File: config.mk
export PLATFORM = ihp-sg13g2
export DESIGN_NAME = fetch_unit_flat
export DESIGN_NICKNAME = d
export VERILOG_FILES = /design/src/rtl/fetch_unit_if.sv /design/src/rtl/fetch_unit.sv /design/src/flat_wrapper.sv
export SDC_FILE = /design/constraint.sdc
export NUM_CORES = 1
export LEC_CHECK = 0
export BUFFER_PORTS_ARGS = -buffer_cell sg13g2_buf_2
export CORE_ASPECT_RATIO = 0.5
export CORE_MARGIN = 20
export CORE_UTILIZATION = 35
export DETAILED_ROUTE_END_ITERATION = 10
export GPL_TIMING_DRIVEN = 0
export SYNTH_ARGS = -nofsm -noshare
export SYNTH_HDL_FRONTEND = slang
export SYNTH_SLANG_ARGS = --single-unit
File: constraint.sdc
create_clock -name clk -period 1.95 [get_ports clk]
set_clock_uncertainty 0.05 [all_clocks]
set_input_delay 0.2925 -clock clk [delete_from_list [all_inputs] [get_ports clk]]
set_output_delay 0.2925 -clock clk [all_outputs]
set_load 0.02 [all_outputs]
File: src/rtl/fetch_unit_if.sv
// rtl/fetch_unit_if.sv - fetch stage bus: imem port, redirect, IF/ID handshake, status
interface fetch_unit_if;
   logic        start;
   logic [31:0] pc_out;
   logic [31:0] instr_in;
   logic        redirect_valid;
   logic [31:0] redirect_target;
   logic        id_valid;
   logic [31:0] id_instr;
   logic [31:0] id_pc;
   logic        id_ready;
   logic        halted;
   logic        range_err;
   logic [15:0] fetch_count;

   modport master (
      input  start, instr_in, redirect_valid, redirect_target, id_ready,
      output pc_out, id_valid, id_instr, id_pc, halted, range_err, fetch_count
   );

   modport slave (
      output start, instr_in, redirect_valid, redirect_target, id_ready,
      input  pc_out, id_valid, id_instr, id_pc, halted, range_err, fetch_count
   );
endinterface

File: src/rtl/fetch_unit.sv
// rtl/fetch_unit.sv - instruction fetch stage with IF/ID register, redirect, halt and PC range trap
module fetch_unit #(
   parameter int unsigned IMEM_DEPTH = 32,
   parameter int unsigned RESET_PC   = 0,
   parameter logic [31:0] HALT_WORD  = 32'hFFFF_FFFF
) (
   input  logic        clk,
   input  logic        rst,
   fetch_unit_if.master bus
);
   localparam logic [1:0] IDLE   = 2'd0;
   localparam logic [1:0] RUN    = 2'd1;
   localparam logic [1:0] HALTED = 2'd2;

   localparam logic [31:0] RESET_PC_W = 32'(RESET_PC);
   localparam logic [31:0] DEPTH_W    = 32'(IMEM_DEPTH);

   logic [1:0]  state;
   logic [31:0] pc;
   logic        id_valid;
   logic [31:0] id_instr;
   logic [31:0] id_pc;
   logic        halted;
   logic        range_err;
   logic [15:0] fetch_count;

   logic transfer;
   logic load;
   logic pc_in_range;
   logic is_halt_word;

   // Handshake qualifiers: a redirect kills both the transfer and any load this cycle
   always_comb begin
      transfer     = 1'b0;
      load         = 1'b0;
      pc_in_range  = 1'b0;
      is_halt_word = 1'b0;
      transfer     = id_valid & bus.id_ready & ~bus.redirect_valid;
      load         = (state == RUN) & ~bus.redirect_valid & (~id_valid | bus.id_ready);
      pc_in_range  = (pc < DEPTH_W);
      is_halt_word = (bus.instr_in == HALT_WORD);
   end

   // Fetch FSM, PC, IF/ID register and transfer counter
   always_ff @(posedge clk or negedge rst) begin
      if (!rst) begin
         state       <= IDLE;
         pc          <= RESET_PC_W;
         id_valid    <= 1'b0;
         id_instr    <= 32'd0;
         id_pc       <= 32'd0;
         halted      <= 1'b0;
         range_err   <= 1'b0;
         fetch_count <= 16'd0;
      end else begin
         if (transfer) begin
            fetch_count <= fetch_count + 16'd1;
         end
         case (state)
            IDLE: begin
               if (bus.start) begin
                  state <= RUN;
               end
            end
            RUN: begin
               if (bus.redirect_valid) begin
                  id_valid <= 1'b0;
                  pc       <= bus.redirect_target;
               end else if (load) begin
                  if (!pc_in_range) begin
                     // Trap: pc holds the offending address for debug
                     id_valid  <= 1'b0;
                     halted    <= 1'b1;
                     range_err <= 1'b1;
                     state     <= HALTED;
                  end else if (is_halt_word) begin
                     // Halt word is consumed, not forwarded; pc stays on it
                     id_valid <= 1'b0;
                     halted   <= 1'b1;
                     state    <= HALTED;
                  end else begin
                     id_instr <= bus.instr_in;
                     id_pc    <= pc;
                     id_valid <= 1'b1;
                     pc       <= pc + 32'd1;
                  end
               end
            end
            HALTED: begin
               if (bus.start) begin
                  pc        <= RESET_PC_W;
                  halted    <= 1'b0;
                  range_err <= 1'b0;
                  state     <= RUN;
               end
            end
            default: begin
               state <= IDLE;
            end
         endcase
      end
   end

   assign bus.pc_out      = pc;
   assign bus.id_valid    = id_valid;
   assign bus.id_instr    = id_instr;
   assign bus.id_pc       = id_pc;
   assign bus.halted      = halted;
   assign bus.range_err   = range_err;
   assign bus.fetch_count = fetch_count;
endmodule

File: src/flat_wrapper.sv
// flat-port wrapper written by rule: the top's interface ports become plain ports
module fetch_unit_flat 
#(
   parameter int unsigned IMEM_DEPTH = 32,
   parameter int unsigned RESET_PC   = 0,
   parameter logic [31:0] HALT_WORD  = 32'hFFFF_FFFF
)
  (clk, rst, bus_start, bus_instr_in, bus_redirect_valid, bus_redirect_target, bus_id_ready, bus_pc_out, bus_id_valid, bus_id_instr, bus_id_pc, bus_halted, bus_range_err, bus_fetch_count);
  fetch_unit_if bus_i ();
  input  logic clk;
  input  logic rst;
  input wire logic [$bits(bus_i.start)-1:0] bus_start;
  input wire logic [$bits(bus_i.instr_in)-1:0] bus_instr_in;
  input wire logic [$bits(bus_i.redirect_valid)-1:0] bus_redirect_valid;
  input wire logic [$bits(bus_i.redirect_target)-1:0] bus_redirect_target;
  input wire logic [$bits(bus_i.id_ready)-1:0] bus_id_ready;
  output wire logic [$bits(bus_i.pc_out)-1:0] bus_pc_out;
  output wire logic [$bits(bus_i.id_valid)-1:0] bus_id_valid;
  output wire logic [$bits(bus_i.id_instr)-1:0] bus_id_instr;
  output wire logic [$bits(bus_i.id_pc)-1:0] bus_id_pc;
  output wire logic [$bits(bus_i.halted)-1:0] bus_halted;
  output wire logic [$bits(bus_i.range_err)-1:0] bus_range_err;
  output wire logic [$bits(bus_i.fetch_count)-1:0] bus_fetch_count;
  assign bus_i.start = bus_start;
  assign bus_i.instr_in = bus_instr_in;
  assign bus_i.redirect_valid = bus_redirect_valid;
  assign bus_i.redirect_target = bus_redirect_target;
  assign bus_i.id_ready = bus_id_ready;
  assign bus_pc_out = bus_i.pc_out;
  assign bus_id_valid = bus_i.id_valid;
  assign bus_id_instr = bus_i.id_instr;
  assign bus_id_pc = bus_i.id_pc;
  assign bus_halted = bus_i.halted;
  assign bus_range_err = bus_i.range_err;
  assign bus_fetch_count = bus_i.fetch_count;
  fetch_unit #(.IMEM_DEPTH(IMEM_DEPTH), .RESET_PC(RESET_PC), .HALT_WORD(HALT_WORD)) u_core (.clk(clk), .rst(rst), .bus(bus_i));
endmodule
==> reports/results.tsv, run 1 <==
stage	metric	value	unit
setup_path	required	2.13	ns
drt	dr.pass1.iters	6	
setup_path	worstSetupPathType	reg -> reg	
clock_network	clk_latency	0.36	ns
setup_path	reg2reg_slack	0.11	ns
drt	wl_per_cell	31.6	um
worst_hold_path	hold_depth	2	
floorplan	dieHeight	157	um
setup_path	crit_arrival	2.02	ns
final_layout	nets	836	
outcome	status	finished with violations	
final_layout	regArea	5730	um2
floorplan	num_rows	30	
drt	wl_metal4	650	um
global_routing	antenna_found_initial	0	
clock_network	cts_root_buffer	buf_8	
clock_network	cts_buffers	49	
sta	setup_violations	0	
drt	wl_metal2	14.7	mm
setup_path	r2r_cells	12	
pwr	leakagePower	935	nW
global_routing	grt_pass1_wl	36.6	mm
setup_path	reg2reg_to	u_core.bus.pc_out[30]	
worst_hold_path	hp-class	in -> reg	
sta	post-route-period-util	94.4	%
global_routing	globalRouteTotalUtil	7.47	%
yosys	yosysUniqueCellTypes	29	
place	hpwl	19.5	mm
yosys	synth_seq_cells	117	
clock_network	cts_sinks	117	
final_layout	drive_gt1_share	34.5	%
final_layout	finalNonFillerCells	776	
final_layout	insertedDiodeCount	0	
place	dp_cells	715	
yosys	seq_area_frac_synth	59.6	%
sta	rsz0062_at_grt	no	
sta	slew_headroom	88.2	%
sta	worst_slack	0.109	ns
sta	worst_pin_slew	0.295	ns
final_layout	fillCellCount	1517	
worst_hold_path	holdPathEnd	u_core.bus.id_instr[22]	
place	port_buffers	182	
global_routing	grt_max_degree	17	
sta	period_needed	1.84	ns
global_routing	gr-total-overflow	0	
setup_path	end_kind	register	
outcome	violations	max-fanout violations	
global_routing	grt_pass1_vias	4877	
sta	fanout_violations	1	
setup_path	r2r-start	u_core.bus.pc_out[27]	
pwr	vdd_drop_max	6120	uV
drt	drt_iter0_drc	206	
sta	finalMaxSlewViolations	0	
yosys	syn_area	9620	um2
yosys	syn-num-nets	559	
place	globalplace.congestion	0.528	
drt	finalWirelength	24.5	mm
clock_network	path_clk_slew	0.02	ns
drt	vias_per_cell	6.03	
floorplan	die-area	43100	um2
yosys	synth_flop_cell	dfrbpq_1	
sta	hold_viol	0	
clock_network	cts_tree	built	
job	maxCapViolCount	0	
clock_network	cts_buffer_depth	3	
yosys	ys.warnings.count	1	
drt	antenna_left	0	
floorplan	start_util	36.2	%
drt	drc	0	
drt	wl_metal3	9.18	mm
final_layout	syn_to_final_growth	37.4	%
setup_path	critPathMaxFanout	8	
yosys	synthCells	490	
yosys	syn_area_per_cell	19.6	um2
worst_hold_path	hold_start	bus_instr_in[22]	
floorplan	ios	184	
floorplan	well_tap_count	0	
drt	routed-via-count	4678	
floorplan	die_w	274	um
floorplan	core	26600	um2
place	dp_slack	-0.412	ns
sta	fmax	543	MHz
clock_network	htreeDepth	5	
setup_path	crit_path_start_kind	register	
pwr	power_density	711	nW/um2
final_layout	final_util	49.7	%
final_layout	multi_input_area	3440	um2
## critical path, stage by stage, from the launching register on
cell	delay, ns
dfrbpq_1	0.24
nor4_2	0.15
nand4_1	0.16
nor2_2	0.14
nand3b_1	0.11
buf_4	0.10
buf_2	0.12
and2_1	0.10
buf_4	0.07
buf_2	0.13
buf_4	0.11
buf_2	0.13
o21ai_1	0.11
## flip-flops by register name, indices dropped and copies added (netlist names)
| signal | count |
|---|---|
| u_core.bus.id_instr | 32 |
| u_core.bus.id_valid | 1 |
| u_core.bus.halted | 1 |
| u_core.bus.fetch_count | 16 |
| u_core.bus.id_pc | 32 |
| u_core.state | 2 |
| u_core.bus.range_err | 1 |
| u_core.bus.pc_out | 32 |
## timing repair
item,4_1_cts,5_1_grt
pin swaps,2,2
gates resized for setup,5,10
setup endpoints to repair,43,43
hold buffers,0,0
setup buffers,1,0
## report_power, final
part	switching [W]	internal, W	total [W]
clock	0.000936	0.00244	0.00338
sequential	0.000321	0.00396	0.00429
combinational	0.000979	0.000744	0.00172
total	0.00224	0.00715	0.00939
## logic make-up (layout without fill, tap and decap cells)
kind of cell,after synthesis,in the layout,synth area share (%)
and+or+nand+nor,183,183,17.2
buffers and inverters,55,341,5.08
xor gates and xnor gates,17,17,2.57
AOI/OAI and AO/OA,77,77,7.84
muxes,41,41,7.74
DFF,117,117,59.6
## stage by stage
step	TNS, ns	area [um2]	power, W	hold WS (ns)
floorplan	0	9620	0.00521	0.268
global placement	-7.38	11300	0.00593	0.213
detailed placement	-21.21	11600	0.00601	0.214
CTS	0	13200	0.00942	0.0609
global route	0	13200	0.00976	0.0464
finish	0	13200	0.00939	0.0810
## Yosys cell counts (all sizes together), types with 15 or more instances
cell	count	share of area, %
inv	26	1.5
nor3	15	1.5
dfrbpq	117	60
and2	35	3.3
o21ai	39	3.7
mux2	41	7.7
buf	29	3.6
a22oi	27	3.0
nand4	18	2.0
nand2	41	3.1
nand3	20	1.9
nor2	25	2.0
## worst max path at each step
stage                                       to  slack, ns  cells past startpoint                  start
finish                   u_core.bus.pc_out[30]       0.11                     12  u_core.bus.pc_out[27]
global route             u_core.bus.pc_out[27]      0.001                     12  u_core.bus.pc_out[14]
CTS                      u_core.bus.pc_out[30]       0.01                     12  u_core.bus.pc_out[15]
detailed placement       u_core.bus.pc_out[15]      -0.41                     13       bus_instr_in[27]
global placement          u_core.bus.pc_out[9]      -0.10                      1                    rst
floorplan           u_core.bus.fetch_count[15]       0.50                      8     bus_redirect_valid
## metal layers
| metal | global-route usage (%) | vias to the layer above | part of all wire (%) |
|---|---|---|---|
| Metal5 | 0 | - | 0 |
| Metal2 | 21.1 | 2191 | 60 |
| Metal4 | 0 | 0 | 2.6 |
| Metal3 | 10.2 | 107 | 37 |
| Metal1 | - | 2380 | - |
## cell type report
class                           count  share of cell area, %
Clock inverter                     11                  0.453
Multi-Input combinational cell    318                   26.0
Inverter                           26                   1.07
Timing Repair Buffer              226                   15.0
Sequential cell                   117                   43.4
Clock buffer                       49                   11.4
Buffer                             29                   2.62
## cells in the final DEF (no fill, tap or decap)
cell / instances
nor2b_1: 1
nand3_1: 20
a21oi_1: 9
buf_2: 195
and3_1: 2
or2_1: 2
a21o_1: 2
xnor2_1: 12
and2_1: 35
inv_1: 37
buf_16: 16
nor4_2: 4
o21ai_1: 39
xor2_1: 5
nand4_1: 18
nor4_1: 7
nand2b_1: 6
a22oi_1: 27
nor2b_2: 1
dfrbpq_2: 1
nor2_1: 22
nor3_1: 14
buf_1: 46
buf_8: 36
nand3b_1: 4
nor3_2: 1
and4_1: 2
mux2_1: 41
dfrbpq_1: 116
nand2_1: 41
nor2_2: 3
buf_4: 11
(Power assumes the default switching activity.)
==> inputs of run 2 (changes only) <==
==> constraint.sdc (replaced) <==
create_clock -name clk -period 1.95 [get_ports clk]
set_clock_uncertainty 0.05 [all_clocks]
set_input_delay 0.0975 -clock clk [delete_from_list [all_inputs] [get_ports clk]]
set_output_delay 0.0975 -clock clk [all_outputs]
set_load 0.02 [all_outputs]
==> run 2 against run 1 <==
Effect of this change: the run still ends with max-fanout violations unresolved; core utilization grew 4.2 points; sequential power is essentially flat; die area is the same; first-iteration DRC count grew 42%; critical endpoint unchanged; largest cell class unchanged.
==> reports/results.tsv, run 2 (same netlist as run 1, synthesis figures left out) <==
stage	metric	value	unit
clock_network	htreeDepth	5	
floorplan	ios	184	
clock_network	cts_buffers	49	
sta	worst_pin_slew	0.280	ns
setup_path	crit_arrival	2.04	ns
setup_path	critPathMaxFanout	8	
place	port_buffers	182	
drt	wl_metal3	9.42	mm
drt	wl_per_cell	30.7	um
pwr	vdd_drop_max	12200	uV
sta	rsz0062_at_grt	no	
pwr	intPower	0.00723	W
setup_path	crit_path_start_kind	input pin	
drt	wl_metal2	15.2	mm
place	globalplace.congestion	0.528	
setup_path	end_kind	register	
setup_path	worstSetupPathType	in -> reg	
floorplan	die_w	274	um
clock_network	cts_buffer_depth	3	
drt	antenna_left	0	
pwr	switching_share	23.8	%
global_routing	gr-total-overflow	0	
final_layout	insertedDiodeCount	0	
final_layout	drive_gt1_share	31.8	%
setup_path	crit_path_cell_trace	dlygate4sd3_1 -> buf_2 -> nand4_1 -> nor4_1 -> nand2_2 -> nand3b_1 -> buf_4 -> buf_2 -> and2_1 -> buf_4 -> buf_2 -> buf_4 -> buf_2 -> o21ai_1	
drt	finalWirelength	25.9	mm
pwr	p_seq_share	45.2	%
floorplan	dieHeight	157	um
sta	period_needed	1.85	ns
setup_path	cp_common_cell	buf_2	
drt	vias_per_cell	5.93	
setup_path	slowest_stage	dlygate4sd3_1	
outcome	violations	max-fanout violations	
drt	drc	0	
sta	fmax	540	MHz
sta	worst_slack	0.0976	ns
setup_path	startpoint	bus_instr_in[11]	
clock_network	cts_tree	built	
setup_path	max_stage_delay	0.34	ns
sta	post-route-period-util	95.0	%
setup_path	reg2reg_slack	0.1	ns
sta	finalMaxSlewViolations	0	
worst_hold_path	hold_start	bus_redirect_target[4]	
pwr	combPwrFrac	19.2	%
place	dp_slack	-0.217	ns
floorplan	core	26600	um2
drt	routed-via-count	5014	
sta	slew_headroom	88.8	%
pwr	leakagePower	888	nW
drt	drt_iter0_drc	293	
floorplan	num_rows	30	
setup_path	required	2.14	ns
clock_network	cts_sinks	117	
final_layout	syn_to_final_growth	49.0	%
sta	fanout_violations	1	
final_layout	layout_commonest_cell	buf_2	
global_routing	grt_pass1_vias	5174	
drt	dr.pass1.iters	6	
outcome	status	finished with violations	
pwr	power_density	662	nW/um2
sta	setup_violations	0	
final_layout	final_cell_mix	buf_2 (195), dfrbpq_1 (116), dlygate4sd3_1 (68)	
global_routing	grt_max_degree	17	
clock_network	cts_root_buffer	buf_8	
drt	wl_metal4	1.25	mm
floorplan	die-area	43100	um2
floorplan	start_util	36.2	%
clock_network	clk_latency	0.36	ns
worst_hold_path	hp-class	in -> reg	
final_layout	design_area	14300	um2
global_routing	antenna_found_initial	0	
job	maxCapViolCount	0	
place	hpwl	19.5	mm
sta	hold_viol	0	
setup_path	r2r-start	u_core.bus.pc_out[14]	
place	placed_area	11600	um2
global_routing	globalRouteTotalUtil	7.84	%
drt	routed.top_layer	Metal4	
global_routing	grt_pass1_wl	38.6	mm
pwr	clockPowerShare	35.6	%
pwr	switchingPower	0.00226	W
clock_network	path_clk_slew	0.02	ns
floorplan	well_tap_count	0	
final_layout	nets	905	
-- run 2: cell count changes in the layout (fill, tap and decap cells not counted), sizes merged --
cell / delta
buf: +1
dlygate4sd3: +68
-- run 2: layout make-up --
| class | instances | area (um2) |
|---|---|---|
| multi-input cells | 318 | 3440 |
| clock inverters | 11 | 59.9 |
| inverters | 26 | 142 |
| fillers | 1439 | 12200 |
| plain buffers | 29 | 347 |
| repair buffers | 295 | 3100 |
| clock buffers | 49 | 1500 |
| flip-flops and latches | 117 | 5730 |
-- run 2: timing repair --
item / in CTS / in global routing
gates resized for setup: 5 / 11
hold buffers: 68 / 0
setup endpoints to repair: 43 / 43
pin swaps: 2 / 2
hold endpoints to repair: 67 / 0
setup buffers: 1 / 1
-- run 2: worst paths after layout --
| kind | to | cells past startpoint |
|---|---|---|
| min in group asynchronous | u_core.bus.id_pc[17] | 3 |
| worst min register to register | u_core.bus.id_pc[26] | 1 |
| worst min-delay path | u_core.bus.pc_out[4] | 4 |
| worst max-delay path | u_core.bus.pc_out[30] | 14 |
| max in group asynchronous | u_core.bus.id_pc[9] | 5 |
| worst max register to register | u_core.bus.pc_out[30] | 12 |
-- run 2: metrics by stage --
step / TNS (ns) / power, W / cells / hold WS [ns] / utilization, %
after floorplan: 0 / 0.00521 / 490 / 0.145 / -
after global placement: 0 / 0.00593 / 672 / 0.213 / 42.4
after detailed placement: -7.58 / 0.00601 / 715 / 0.214 / 43.6
after CTS: 0 / 0.00951 / 844 / 0.00643 / 53.7
after global routing: 0 / 0.00986 / 845 / 0.0460 / 53.9
final: 0 / 0.00949 / 845 / 0.0263 / 53.9
-- run 2: power groups by stage --
| stage | clock network (W) | logic, W | registers (W) |
|---|---|---|---|
| 6_report | 0.00338 | 0.00182 | 0.00429 |
| 3_5_place_dp | 0 | 0.00171 | 0.00430 |
| 5_1_grt | 0.00354 | 0.00198 | 0.00434 |
| 2_1_floorplan | 0 | 0.000713 | 0.00449 |
| 4_1_cts | 0.00342 | 0.00181 | 0.00428 |
| 3_3_place_gp | 0 | 0.00163 | 0.00429 |
-- run 2: per-layer routing --
metal   vias up  track usage (%)
Metal5        -                0
Metal4        0            0.302
Metal3      154             10.4
Metal2     2340             22.3
Metal1     2520                -
-- run 2: worst max-delay path, delay by kind of cell --
kind	cells	cell delay, ns
buf+inv	8	1.14
simple gates	5	0.71
compound gates	1	0.09
==> inputs of run 3 (changes only) <==
- CELL_PAD_IN_SITES_DETAIL_PLACEMENT: not set -> 1
- CELL_PAD_IN_SITES_GLOBAL_PLACEMENT: not set -> 1
- GPL_ROUTABILITY_DRIVEN: not set -> 1
- PLACE_DENSITY_LB_ADDON: not set -> 0.15
==> run 3 against run 2 <==
Effect of this change: the run still ends with max-fanout violations unresolved; critical path depth fell by 2; sequential share of layout area rose by 0.18 points; register-to-register slack improved by 0.04 ns; sequential power barely moved; first-iteration DRC count fell by 28%; core utilization fell by 0.26 points; clock power rose by 2%.
==> reports/results.tsv, run 3 (same netlist as run 1, synthesis figures left out) <==
stage	metric	value	unit
final_layout	multi_input_area	3430	um2
drt	vias_per_cell	5.77	
outcome	status	finished with violations	
clock_network	path_clk_slew	0.02	ns
pwr	switchingPower	0.00233	W
final_layout	final_util	53.7	%
drt	routed-via-count	4850	
drt	finalWirelength	27.0	mm
global_routing	antenna_found_initial	0	
pwr	combPwrFrac	18.8	%
floorplan	well_tap_count	0	
worst_hold_path	hold_start	bus_redirect_target[3]	
sta	period_needed	1.82	ns
sta	post-route-period-util	93.1	%
setup_path	reg2reg_to	u_core.bus.pc_out[27]	
setup_path	worstSetupPathType	reg -> reg	
setup_path	r2r_cells	12	
worst_hold_path	hp-class	in -> reg	
global_routing	grt_pass1_vias	5348	
place	hpwl	19.7	mm
setup_path	critPathMaxFanout	8	
final_layout	syn_to_final_growth	48.3	%
final_layout	regArea	5730	um2
setup_path	required	2.13	ns
final_layout	insertedDiodeCount	0	
sta	slew_headroom	89.1	%
drt	drc	0	
pwr	clockPowerShare	36.1	%
worst_hold_path	hold_depth	4	
sta	hold_viol	0	
place	globalplace.congestion	0.548	
drt	wl_per_cell	32.1	um
setup_path	end_kind	register	
global_routing	gr-total-overflow	0	
floorplan	start_util	36.2	%
place	port_buffers	182	
floorplan	dieHeight	157	um
clock_network	cts_buffer_depth	3	
setup_path	crit_path_start_kind	register	
floorplan	die-area	43100	um2
pwr	intPower	0.00722	W
floorplan	ios	184	
global_routing	globalRouteTotalUtil	8.26	%
sta	fanout_violations	1	
worst_hold_path	holdPathEnd	u_core.bus.pc_out[3]	
sta	finalMaxSlewViolations	0	
clock_network	cts_root_buffer	buf_8	
sta	setup_violations	0	
sta	hold-worst-slack	0.0240	ns
place	dp_cells	714	
pwr	switching_share	24.4	%
final_layout	fillCellCount	1699	
clock_network	clk_latency	0.36	ns
clock_network	htreeDepth	5	
pwr	total_power	0.00956	W
pwr	vdd_drop_max	5820	uV
setup_path	reg2reg_slack	0.13	ns
setup_path	r2r-start	u_core.bus.pc_out[15]	
outcome	violations	max-fanout violations	
pwr	power_density	670	nW/um2
final_layout	finalNonFillerCells	840	
final_layout	layout_commonest_cell	buf_2	
pwr	leakagePower	814	nW
setup_path	crit_arrival	1.99	ns
sta	worst_pin_slew	0.272	ns
drt	drt_iter0_drc	211	
clock_network	cts_tree	built	
global_routing	grt_pass1_wl	40.9	mm
drt	antenna_left	0	
job	maxCapViolCount	0	
final_layout	nets	900	
drt	dr.pass1.iters	4	
floorplan	num_rows	30	
global_routing	grt_max_degree	17	
final_layout	final_cell_mix	buf_2 (194), dfrbpq_1 (117), dlygate4sd3_1 (64)	
clock_network	cts_buffers	49	
floorplan	core	26600	um2
final_layout	drive_gt1_share	31.8	%
floorplan	die_w	274	um
pwr	p_seq_share	45.0	%
clock_network	cts_sinks	117	
sta	fmax	551	MHz
sta	rsz0062_at_grt	no	
[run 3: routing by layer]
metal / vias to the layer above / global-route usage (%) / wire (um)
Metal5: - / 0 / 0
Metal4: 0 / 0.115 / 436
Metal3: 56 / 11.3 / 10200
Metal2: 2301 / 23.2 / 16300
Metal1: 2493 / - / -
[run 3: critical path, cell delays in order (launching register included)]
cell and delay (ns):
dfrbpq_1 0.25, nor4_2 0.17, nand4_1 0.17, nor2_2 0.12
nand3b_1 0.10, buf_4 0.09, buf_2 0.12, and2_1 0.10
buf_4 0.07, buf_4 0.10, buf_4 0.09, buf_2 0.12
o21ai_1 0.11
[run 3: per-stage QoR]
step | cell area, um2 | TNS (ns) | setup WS, ns
after CTS | 14200 | 0 | 0.0184
final | 14300 | 0 | 0.134
after floorplan | 9620 | 0 | 0.592
after global routing | 14300 | 0 | 0.00324
after global placement | 11300 | 0 | 0.0350
after detailed placement | 11600 | -9.02 | -0.294
[run 3: final cells by class]
class	count	share of cell area [%]
clock inverters	11	0.420
inverters	26	0.992
repair buffers	290	21.3
multi-input cells	318	24.1
plain buffers	29	2.43
flip-flops and latches	117	40.2
clock buffers	49	10.5
[run 3: worst max-delay path by stage]
| stage | depth (start not counted) | slack (ns) | end | start |
|---|---|---|---|---|
| floorplan | 9 | 0.59 | u_core.bus.pc_out[12] | u_core.bus.pc_out[27] |
| global placement | 1 | 0.04 | u_core.bus.pc_out[10] | rst |
| detailed placement | 13 | -0.29 | u_core.bus.pc_out[30] | bus_instr_in[0] |
| CTS | 11 | 0.02 | u_core.bus.id_instr[7] | u_core.bus.pc_out[27] |
| global route | 11 | 0.003 | u_core.bus.id_instr[28] | u_core.bus.pc_out[9] |
| finish | 12 | 0.13 | u_core.bus.pc_out[27] | u_core.bus.pc_out[15] |
[run 3: power by group through the flow]
stage	Combinational [W]	Clock [W]	Sequential, W
final	0.00180	0.00345	0.00430
after global routing	0.00198	0.00361	0.00436
after CTS	0.00181	0.00349	0.00430
after detailed placement	0.00171	0	0.00432
after global placement	0.00164	0	0.00431
after floorplan	0.000713	0	0.00449
[run 3: what timing repair did]
action                     CTS  global route
setup buffers                2             0
hold endpoints to repair    65             1
cloned                       0             0
pin swaps                    2             3
resized for setup            7             9
hold buffers                63             1
setup endpoints to repair   52            53
